`src/rtl/switch_debouncer_pkg.sv`:
```
// Shared defaults and width helper for the switch debouncer.
package switch_debouncer_pkg;

    localparam int DEB_WIDTH        = 8;
    localparam int DEB_TICK_DIV     = 1000;
    localparam int DEB_STABLE_TICKS = 20;

    // max(1, clog2(n)): a counter for 0..n-1 never collapses to zero bits.
    function automatic int cnt_width(input int n);
        return (n <= 2) ? 1 : $clog2(n);
    endfunction

endpackage

```
`src/rtl/switch_debouncer_debounce_bit.sv`:
```
// One input bit: 2-flop synchroniser, stability counter, level and edge strobes.
module debounce_bit
    import switch_debouncer_pkg::*;
#(
    parameter int STABLE_TICKS = DEB_STABLE_TICKS
) (
    input  logic clk,
    input  logic rst_n,
    input  logic ena,
    input  logic tick,
    input  logic raw,
    output logic level,
    output logic rise,
    output logic fall,
    output logic accept
);

    localparam int              CW   = cnt_width(STABLE_TICKS);
    localparam logic [CW-1:0]   LAST = CW'(STABLE_TICKS - 1);

    logic          s1, s2;
    logic [CW-1:0] cnt;

    // Next edge commits s2 to level; the top registers the OR of these.
    assign accept = ena && tick && (s2 != level) && (cnt == LAST);

    always_ff @(posedge clk or negedge rst_n) begin
        if (!rst_n) begin
            s1    <= 1'b0;
            s2    <= 1'b0;
            cnt   <= '0;
            level <= 1'b0;
            rise  <= 1'b0;
            fall  <= 1'b0;
        end else begin
            s1   <= raw;
            s2   <= s1;
            rise <= 1'b0;
            fall <= 1'b0;
            if (!ena || s2 == level) begin
                cnt <= '0;
            end else if (tick) begin
                if (cnt == LAST) begin
                    level <= s2;
                    cnt   <= '0;
                    rise  <= s2;
                    fall  <= ~s2;
                end else begin
                    cnt <= cnt + CW'(1);
                end
            end
        end
    end

endmodule

```
`src/rtl/switch_debouncer.sv`:
```
// WIDTH independent debouncers sharing one sample-tick prescaler.
module switch_debouncer
    import switch_debouncer_pkg::*;
#(
    parameter int WIDTH        = DEB_WIDTH,
    parameter int TICK_DIV     = DEB_TICK_DIV,
    parameter int STABLE_TICKS = DEB_STABLE_TICKS
) (
    input  logic             clk,
    input  logic             rst_n,
    input  logic             ena,
    input  logic [WIDTH-1:0] raw_i,
    output logic [WIDTH-1:0] level_o,
    output logic [WIDTH-1:0] rise_o,
    output logic [WIDTH-1:0] fall_o,
    output logic             any_change_o
);

    localparam int            PW     = cnt_width(TICK_DIV);
    localparam logic [PW-1:0] P_LAST = PW'(TICK_DIV - 1);

    logic [PW-1:0]    pcnt;
    logic             tick;
    logic [WIDTH-1:0] accept;

    assign tick = ena && (pcnt == P_LAST);

    always_ff @(posedge clk or negedge rst_n) begin
        if (!rst_n) begin
            pcnt         <= '0;
            any_change_o <= 1'b0;
        end else begin
            if (!ena || pcnt == P_LAST) pcnt <= '0;
            else                        pcnt <= pcnt + PW'(1);
            any_change_o <= |accept;
        end
    end

    for (genvar i = 0; i < WIDTH; i++) begin : g_bit
        debounce_bit #(.STABLE_TICKS(STABLE_TICKS)) u_bit (
            .clk    (clk),
            .rst_n  (rst_n),
            .ena    (ena),
            .tick   (tick),
            .raw    (raw_i[i]),
            .level  (level_o[i]),
            .rise   (rise_o[i]),
            .fall   (fall_o[i]),
            .accept (accept[i])
        );
    end

endmodule

```
`config.mk`:
```
export PLATFORM = ihp-sg13g2
export DESIGN_NAME = switch_debouncer
export DESIGN_NICKNAME = d
export VERILOG_FILES = /design/src/rtl/switch_debouncer_pkg.sv /design/src/rtl/switch_debouncer_debounce_bit.sv /design/src/rtl/switch_debouncer.sv
export SDC_FILE = /design/constraint.sdc
export NUM_CORES = 1
export LEC_CHECK = 0
export ABC_AREA = 1
export BUFFER_PORTS_ARGS = -buffer_cell sg13g2_buf_1
export CAP_MARGIN = 10
export CORE_MARGIN = 17
export CORE_UTILIZATION = 30
export DETAILED_ROUTE_END_ITERATION = 12
export PLACE_DENSITY = 0.51
export SLEW_MARGIN = 30
export SYNTH_ARGS = -nofsm -noshare
export SYNTH_HDL_FRONTEND = slang
export SYNTH_SLANG_ARGS = --single-unit
```
`constraint.sdc`:
```
create_clock -name clk -period 1.13 [get_ports clk]
set_input_delay 0.113 -clock clk [delete_from_list [all_inputs] [get_ports clk]]
set_output_delay 0.113 -clock clk [all_outputs]
set_load 0.02 [all_outputs]
```
# Yosys cells after proc, flatten, opt, wreduce, memory -nomap -nowiden

Cells that the tools add are included.

$add $sub $neg: 9
Multipliers: 0
Div/mod/pow operators: 0
$lt $le $gt $ge: 0
Equality and inequality tests: 25
Shift operators: 0
Multiplexer cells: 73
Bitwise operators: 16
Reduce and logical (&&, ||, !) cells: 45

Operators by type and width:

| kind                                           | count |
|---|---|
| two-way mux 5 bit                              | 24 |
| two-way mux 1 bit                              | 48 |
| adder 5 x 1 -> 5 bit (second input constant)   | 8 |
| == test 5 bit (second input constant)          | 8 |
| AND reduction 3 bit                            | 8 |
| logical AND 1 bit                              | 18 |
| NOT 1 bit                                      | 16 |
| nonzero test 2 bit                             | 8 |
| adder 10 x 1 -> 10 bit (second input constant) | 1 |
| == test 10 bit (second input constant)         | 1 |
| two-way mux 10 bit                             | 1 |
| logical OR 1 bit                               | 9 |
| == test 1 bit                                  | 8 |
| != test 1 bit                                  | 8 |
| OR reduction 8 bit                             | 1 |
| zero test 1 bit                                | 1 |

Bits in registers: 91
Latch bits: 0
Bits in writable memories: 0
Bits in read-only memories: 0
Input port bits: 11
Output and inout port bits: 25
Word-level logic and storage cells: 218
Memories kept: 0

# Longest topological paths before layout

Gate-level depths: netlist of the first run.

Word-level depth: 6
Gate-level depth with buffers: 11

# By module

From an unflattened synthesis of the first run, not the netlist that was laid out.

Cell total of the unflattened synthesis: 497
Area, all modules: 7825.5 um2

Modules (own cells, without submodules):

| module           | instances | cells an instance | area an instance (um2) | sequential area each (um2) |
|---|---|---|---|---|
| debounce_bit     | 8         | 55                | 861.8                  | 489.9 |
| switch_debouncer | 1         | 57                | 930.8                  | 538.9 |

# Worst setup path after synthesis of the first run

No wires, ideal clock.

Path kind: register -> register
Start point: reg pcnt[0]
End point: reg g_bit[1].u_bit.fall
Setup time: 121 ps
Arrival: 926 ps
Slack: 83 ps
Stages on the path, launching flop included: 10
Clock period less this slack: 1047 ps
Path through: dfrbpq_1 -> nand2_1 -> nor2b_1 -> nand3_1 -> buf_4 -> nor2b_1 -> nand2_1 -> nor3_1 -> inv_1 -> nor2_1

Word-level cells in the longest chain between the ends: 4

Ends and longest elaborated chain:

| what                     | RTL line                            | RTL |
|---|---|---|
| start: declaration       | switch_debouncer.sv:22              | `logic [PW-1:0] pcnt;` |
| start signal: assignment | switch_debouncer.sv:34              | `else pcnt <= pcnt + PW'(1);` |
| == test 10 bit           | switch_debouncer.sv:26              | `assign tick = ena && (pcnt == P_LAST);` |
| logical AND 1 bit        | switch_debouncer.sv:26              |  |
| two-way mux 1 bit        | switch_debouncer_debounce_bit.sv:42 | `end else if (tick) begin` |
| two-way mux 1 bit        | switch_debouncer_debounce_bit.sv:40 | `if (!ena \|\| s2 == level) begin` |
| end signal: assignment   | switch_debouncer_debounce_bit.sv:47 | `fall <= ~s2;` |
| end: declaration         | switch_debouncer_debounce_bit.sv:14 | `output logic fall,` |

No other way between the ends.
A chain may end at the register's enable or synchronous reset.

# Final worst setup path of the first run

Start point: reg pcnt[1]
End point: reg g_bit[4].u_bit.level

Word-level cells in the longest chain between the ends: 3

Ends and longest elaborated chain:

| what                          | RTL line                            | RTL |
|---|---|---|
| == test 10 bit                | switch_debouncer.sv:26              |  |
| logical AND 1 bit             | switch_debouncer.sv:26              |  |
| AND reduction 3 bit (no line) | n/a                                 |  |
| end signal: assignment        | switch_debouncer_debounce_bit.sv:32 | `level <= 1'b0;` |
| end signal: assignment        | switch_debouncer_debounce_bit.sv:44 | `level <= s2;` |
| end: declaration              | switch_debouncer_debounce_bit.sv:12 | `output logic level,` |

No other way between the ends.

==> results of run 1 <==
## cell usage in the layout, fill, tap and decap left out, drive strengths merged, types with 5 or more instances in the layout
cell type,instances
inv,61
nor3,36
a21oi,24
nor2b,23
a22oi,6
dlygate4sd3,8
o21ai,13
dfrbpq,91
nand2,57
nand3,19
buf,142
nor2,71
xnor2,5
## area by class of cell
| type | instances | area, sq um | area share |
|---|---|---|---|
| flip-flops and latches | 91 | 4470 | 0.481 |
| multi-input cells | 273 | 2550 | 0.275 |
| repair buffers | 133 | 1180 | 0.127 |
| clock buffers | 17 | 749 | 0.0807 |
| inverters | 56 | 314 | 0.0338 |
| clock inverters | 5 | 27.2 | 0.00293 |
## critical path: stages (launching register included)
cell	delay (ns)
dfrbpq_2	0.20
nand2_2	0.06
nor2b_2	0.06
nand3_1	0.17
buf_8	0.14
nor2_2	0.06
nand3_1	0.11
buf_1	0.11
buf_2	0.08
a21oi_2	0.06
## stage by stage
step | TNS, ns | std cells | utilization | hold WS, ns
floorplan | 0 | 447 | - | 0.145
global placement | -0.0291 | 531 | 0.340 | 0.185
detailed placement | -0.644 | 531 | 0.340 | 0.184
CTS | -0.105 | 569 | 0.385 | 0.132
global route | -3.32 | 575 | 0.394 | 0.160
finish | -0.202 | 575 | 0.394 | 0.135
## power breakdown
group / total (mW) / internal [mW] / switching (mW)
sequential: 4.36 / 4.35 / 0.0138
combinational: 0.183 / 0.0792 / 0.104
clock: 3.12 / 2.13 / 0.985
total: 7.66 / 6.56 / 1.10
## Yosys cell counts
cell      instances  area [sq um]
o21ai_1          13           118
nor2_1           67           486
a22oi_1           6          65.1
and3_1            2          25.4
a21o_1            4          50.8
xnor2_1           5          72.6
nand3_1          19           172
nand2_1          57           414
buf_2             1          9.07
buf_1            24           174
nor2_2            4          43.5
inv_1            56           305
nor4_1            2          21.8
mux2_1            1          18.1
buf_8             1          23.6
and2_1            2          18.1
buf_4             1          14.5
nor3_1           34           308
nor3_2            2          32.7
dfrbpq_1         91          4460
xor2_1            4          58.1
nand4_1           2          21.8
nor2b_1          23           209
nand2b_1          1          9.07
or2_1             1          9.07
a21oi_1          24           218
## path summary, 6_finish.rpt
kind | cells after the start | end | slack (ns)
hold reg to reg | 0 | g_bit[3].u_bit.s2$_DFF_PN0_ | 0.19
setup reg to reg | 9 | g_bit[4].u_bit.level$_DFFE_PN0P_ | -0.04
hold / removal | 3 | g_bit[3].u_bit.cnt[1]$_DFFE_PN0P_ | 0.13
min in group asynchronous | 1 | g_bit[6].u_bit.s1$_DFF_PN0_ | 0.20
max in group asynchronous | 3 | g_bit[0].u_bit.cnt[2]$_DFFE_PN0P_ | 0.63
setup / recovery | 9 | g_bit[4].u_bit.level$_DFFE_PN0P_ | -0.04
## kinds of logic (layout without fill, tap and decap cells)
| group | Yosys count | in the layout | share of synthesized area |
|---|---|---|---|
| mux | 1 | 1 | 0.00247 |
| xor+xnor | 9 | 9 | 0.0178 |
| flops | 91 | 91 | 0.606 |
| compound gates | 47 | 47 | 0.0614 |
| simple gates | 216 | 216 | 0.241 |
| buf+inv | 83 | 211 | 0.0715 |
## per-layer routing
| metal | global-route usage | share of wire |
|---|---|---|
| Metal4 | 0 | 0.0088 |
| Metal5 | 0 | 0 |
| Metal3 | 0.0824 | 0.46 |
| Metal2 | 0.107 | 0.53 |
## state kept, by name, summed over array words and instances (netlist names)
signal             cells
g_bit.u_bit.cnt       40
pcnt                  10
g_bit.u_bit.fall       8
g_bit.u_bit.level      8
g_bit.u_bit.rise       8
g_bit.u_bit.s1         8
g_bit.u_bit.s2         8
any_change_o           1
## timing repair
item                                    CTS  global route
setup buffers                             8             8
endpoints found under the setup margin   24            58
hold buffers                              8             0
hold endpoints to repair                  8             0
pin swaps                                 2            14
resized for setup                        21            50
==> flow_summary.toml, run 1 <==
[run_status]
status = "complete, but fails checks"
violations = "fanout limit, setup timing"

[cells_and_area]
antenna_cells = 0
fill_cells = 1458
design_area_sq_um = 9290
drive_above_1_share = 0.181
area_growth_pct = 26.3
nNetsFinal = 583

[detailed_routing]
ant_nets = 0
drt-wirelength-per-cell_um = 20.7
drcViolationCount = 0
drtIter0Drc = 102
wl_metal4_um = 105
viasPerCell = 5.50
wirelength_um = 11900
dr.pass1.iters = 4
vias = 3164
dr_wl_metal3_um = 5540
metal2Wirelength_um = 6280

[yosys]
synthesis.nets = 458
yosysUniqueCellTypes = 26
yosysSeqAreaShare = 0.606
avgSynthCellArea_sq_um = 16.5
syn_area_sq_um = 7360
yosys_warnings = 1
syn_inst = 447
ys_ff_latch = 91

[setup_path]
crit_fanout = 6
cp_data_required_time_ns = 1.31
criticalPathCategory = "register to register"
end_kind = "register"
r2r-start = "pcnt[1]$_DFF_PN0_"
worstPathArrival_ns = 1.35
crit_start = "pcnt[1]$_DFF_PN0_"
start_kind = "register"

[clocking]
cts_buffer_depth = 2
clk_latency_ns = 0.30
cts_inserted_buffers = 17
cts_tree = "done"
clkSlewWorstSetupHoldPaths_ns = 0.03
clockRootBuffer = "buf_8"
htreeDepth = 4
cts_sinks = 91

[floorplanning]
core_area_sq_um = 23600
fp.dieW_um = 191
rows = 40
nWellTaps = 0
fp.dieArea_sq_um = 36300
die_y_um = 191
initial_core_util = 0.312
io_pins = 36

[global_routing]
grt_pass1_wl_um = 19500
grt_max_degree = 17
antenna_found_initial = 0
grt_pass1_vias = 3383
grt_usage = 0.0467
grt.overflow.total = 0

[sta]
fin_ws_ns = -0.0421
fin_worst_skew_ns = 0.00675
slew_violations = 0
period_needed_ns = 1.17
hold_viol_final = 0
tightest_slew_ns = 0.255
rsz0062_at_grt = "true"
maxSlewHeadroom = 0.898
timing.fmax_mhz = 853
setup_viol_count_final = 11
fin_crit_sh = 1.04
drv_fanout = 1

[worst_hold_path]
hold_start = "ena"
hold_class = "input port to register"

[pwr]
leakagePower_nw = 949
ir_worst_vdd_v = 0.00706
power_mw = 7.66
power.density_nw_per_um2 = 825

[placed_design]
dp_hpwl_um = 8900
dp_slack_ns = -0.0737
globalplace.congestion = 0.470
io_buffers = 35
place_area_sq_um = 8030

[job]
cap_viol_max_count = 0
Power figures use the tool's default switching activity.
==> inputs of run 2 (changes only) <==
--- a/config.mk
+++ b/config.mk
@@ -11,8 +11,9 @@
 export CORE_MARGIN = 17
 export CORE_UTILIZATION = 30
 export DETAILED_ROUTE_END_ITERATION = 12
-export PLACE_DENSITY = 0.51
+export PLACE_DENSITY = 0.5
 export SLEW_MARGIN = 30
 export SYNTH_ARGS = -nofsm -noshare
 export SYNTH_HDL_FRONTEND = slang
+export SYNTH_HIERARCHICAL = 1
 export SYNTH_SLANG_ARGS = --single-unit
==> run 2 against run 1 <==
The run still ends with fanout limit, setup timing unresolved. Area after synthesis is 6.4% higher. Maximum frequency is 12% lower. Critical path depth is 3 higher. Global-route usage is 0.41 points higher. Critical endpoint is now g_bit[1].u_bit/cnt[3]$_DFFE_PN0P_. Largest cell class unchanged. Largest power group unchanged. Highest routed layer unchanged.
==> flow_summary.toml, run 2 <==
[setup_path]
criticalPathCategory = "register to register"
r2r-start = "pcnt[6]$_DFF_PN0_"
crit_fanout = 5
cp_slowest_cell = "dfrbpq_2"
cp_data_required_time_ns = 1.32
end_kind = "register"
ff2ff_setup_slack_ns = -0.21
max_stage_delay_ns = 0.19
start_kind = "register"
crit_chain = "nand2_2, nor3_2, nand3_1, nor2_2, buf_8, buf_2, buf_8, inv_8, nor2_2, nand2_2, o21ai_1, a21oi_1"
r2r_end = "g_bit[1].u_bit/cnt[3]$_DFFE_PN0P_"
worstPathArrival_ns = 1.53
reg2reg_depth = 12

[clocking]
clkSlewWorstSetupHoldPaths_ns = 0.03
clockRootBuffer = "buf_8"
cts_tree = "done"
cts_sinks = 91
cts_inserted_buffers = 17
cts_buffer_depth = 2
clk_latency_ns = 0.31
htreeDepth = 4

[yosys]
synth_most_common_cell = "dfrbpq_1"
syn_area_sq_um = 7830
yosysSeqAreaShare = 0.570
yosys-top-cells-count = "dfrbpq_1, nand2_1, nor2_1"
yosys_warnings = 11
avgSynthCellArea_sq_um = 15.7
synthesis.nets = 508
synth_ff_type = "dfrbpq_1"
synth_top_area_share = 0.570
syn_inst = 497
yosys-top-cells-area = "dfrbpq_1, nand2_1, nor2_1, nand3_1, inv_1"
ys_ff_latch = 91
synth_area_leader_cell = "dfrbpq_1"
yosysUniqueCellTypes = 19

[cells_and_area]
top_regs = "g_bit.u_bit/cnt x40, pcnt x10"
fin_cells = 704
design_area_sq_um = 10900
largest_register_ffs = 40
layout_commonest_cell = "buf_1"
final_cell_mix = "buf_1, dfrbpq_1, nand2_1"
area_growth_pct = 38.7
top_register = "g_bit.u_bit/cnt"
drive_above_1_share = 0.303
antenna_cells = 0
nNetsFinal = 702

[floorplanning]
rows = 42
initial_core_util = 0.307
nWellTaps = 0
fp.dieArea_sq_um = 38200
core_area_sq_um = 25500
io_pins = 36
die_y_um = 196
fp.dieW_um = 196

[pwr]
power.density_nw_per_um2 = 718
power_mw = 7.79
leakagePower_nw = 986
ir_worst_vdd_v = 0.0137

[detailed_routing]
dr.pass1.iters = 4
wirelength_um = 14100
drt-wirelength-per-cell_um = 20.0
vias = 3639
drcViolationCount = 0
drtIter0Drc = 146
viasPerCell = 5.17
ant_nets = 0

[job]
cap_viol_max_count = 0

[placed_design]
post-place-cells = 624
place_area_sq_um = 8930
globalplace.congestion = 0.482
dp_hpwl_um = 10200
io_buffers = 35

[global_routing]
grt_usage = 0.0508
grt.overflow.total = 0
grt_max_degree = 17
antenna_found_initial = 0
grt_pass1_wl_um = 22600
grt_pass1_vias = 3794

[sta]
period_needed_ns = 1.34
hold_viol_final = 0
fin_worst_skew_ns = 0.0229
slew_violations = 0
hold_ws_ns = 0.110
rsz0062_at_grt = "true"
setup_viol_count_final = 63
fin_crit_sh = 1.18
drv_fanout = 1
tightest_slew_ns = 0.263
maxSlewHeadroom = 0.895
timing.fmax_mhz = 748
fin_ws_ns = -0.207

[worst_hold_path]
hold_start = "ena"
hold-path-cell-count = 4
holdPathEnd = "pcnt[0]$_DFF_PN0_"
hold_class = "input port to register"

[run_status]
violations = "fanout limit, setup timing"
status = "complete, but fails checks"
[run 2: cell types whose count changed in the layout (fill, tap and decap cells not counted), sizes merged, moves of 11 or more]
| cell | previous run | this run |
|---|---|---|
| buf | 142 | 194 |
| nor3 | 36 | 25 |
| inv | 61 | 85 |
| o21ai | 13 | 25 |
| nand2 | 57 | 95 |
| nand3 | 19 | 43 |
[run 2: cells by family after synthesis]
group,Yosys count,share of synthesized area
xor gates and xnor gates,8,0.0148
buffers and inverters,80,0.0631
AOI/OAI and AO/OA,49,0.0568
DFF,91,0.570
and+or+nand+nor,269,0.296
[run 2: metal layers]
layer   vias to the layer above  global-route usage  wire [um]
Metal5                        -                   0          0
Metal4                        0                   0        149
Metal3                       28              0.0782       5610
Metal2                     1564               0.131       8330
Metal1                     2047                   -          -
[run 2: through the flow]
| step | setup slack, ns | TNS [ns] | utilization |
|---|---|---|---|
| floorplan | -0.217 | -8.69 | - |
| detailed placement | -0.181 | -5.59 | 0.350 |
| global route | -0.317 | -15.13 | 0.425 |
| finish | -0.207 | -7.55 | 0.425 |
| CTS | -0.133 | -4.41 | 0.407 |
| global placement | -0.129 | -4.01 | 0.350 |
[run 2: worst max-delay path: cells and delay by family (launching register included)]
kind,cells,cell delay [ns]
buf+inv,4,0.30
flops,1,0.19
compound gates,2,0.15
simple gates,6,0.60
[run 2: power by group]
group / internal, mW / switching (mW)
Clock: 2.23 / 1.01
Sequential: 4.34 / 0.0164
Combinational: 0.0856 / 0.117
Total: 6.65 / 1.14
[run 2: cell type report]
cell class,count,area [sq um]
clock buffers,27,822
clock inverters,5,27.2
fillers,1579,14700
inverters,80,568
multi-input cells,326,3120
flip-flops and latches,91,4470
repair buffers,175,1860
[run 2: how the worst max path moves through the flow]
stage                 startpoint                                 to  depth (start not counted)
3_5_place_dp   pcnt[7]$_DFF_PN0_   g_bit[0].u_bit/level$_DFFE_PN0P_                         10
2_1_floorplan  pcnt[0]$_DFF_PN0_             any_change_o$_DFF_PN0_                         10
5_1_grt        pcnt[1]$_DFF_PN0_   g_bit[2].u_bit/level$_DFFE_PN0P_                         10
6_report       pcnt[6]$_DFF_PN0_  g_bit[1].u_bit/cnt[3]$_DFFE_PN0P_                         12
4_1_cts        pcnt[7]$_DFF_PN0_   g_bit[3].u_bit/level$_DFFE_PN0P_                         10
3_3_place_gp   pcnt[7]$_DFF_PN0_   g_bit[0].u_bit/level$_DFFE_PN0P_                         10
[run 2: repair_timing]
action	4_1_cts	5_1_grt
gates cloned	0	0
hold buffers	8	0
endpoints found under the setup margin	62	68
pin swaps	28	40
hold endpoints to repair	8	0
gates resized for setup	67	66
setup buffers	25	24
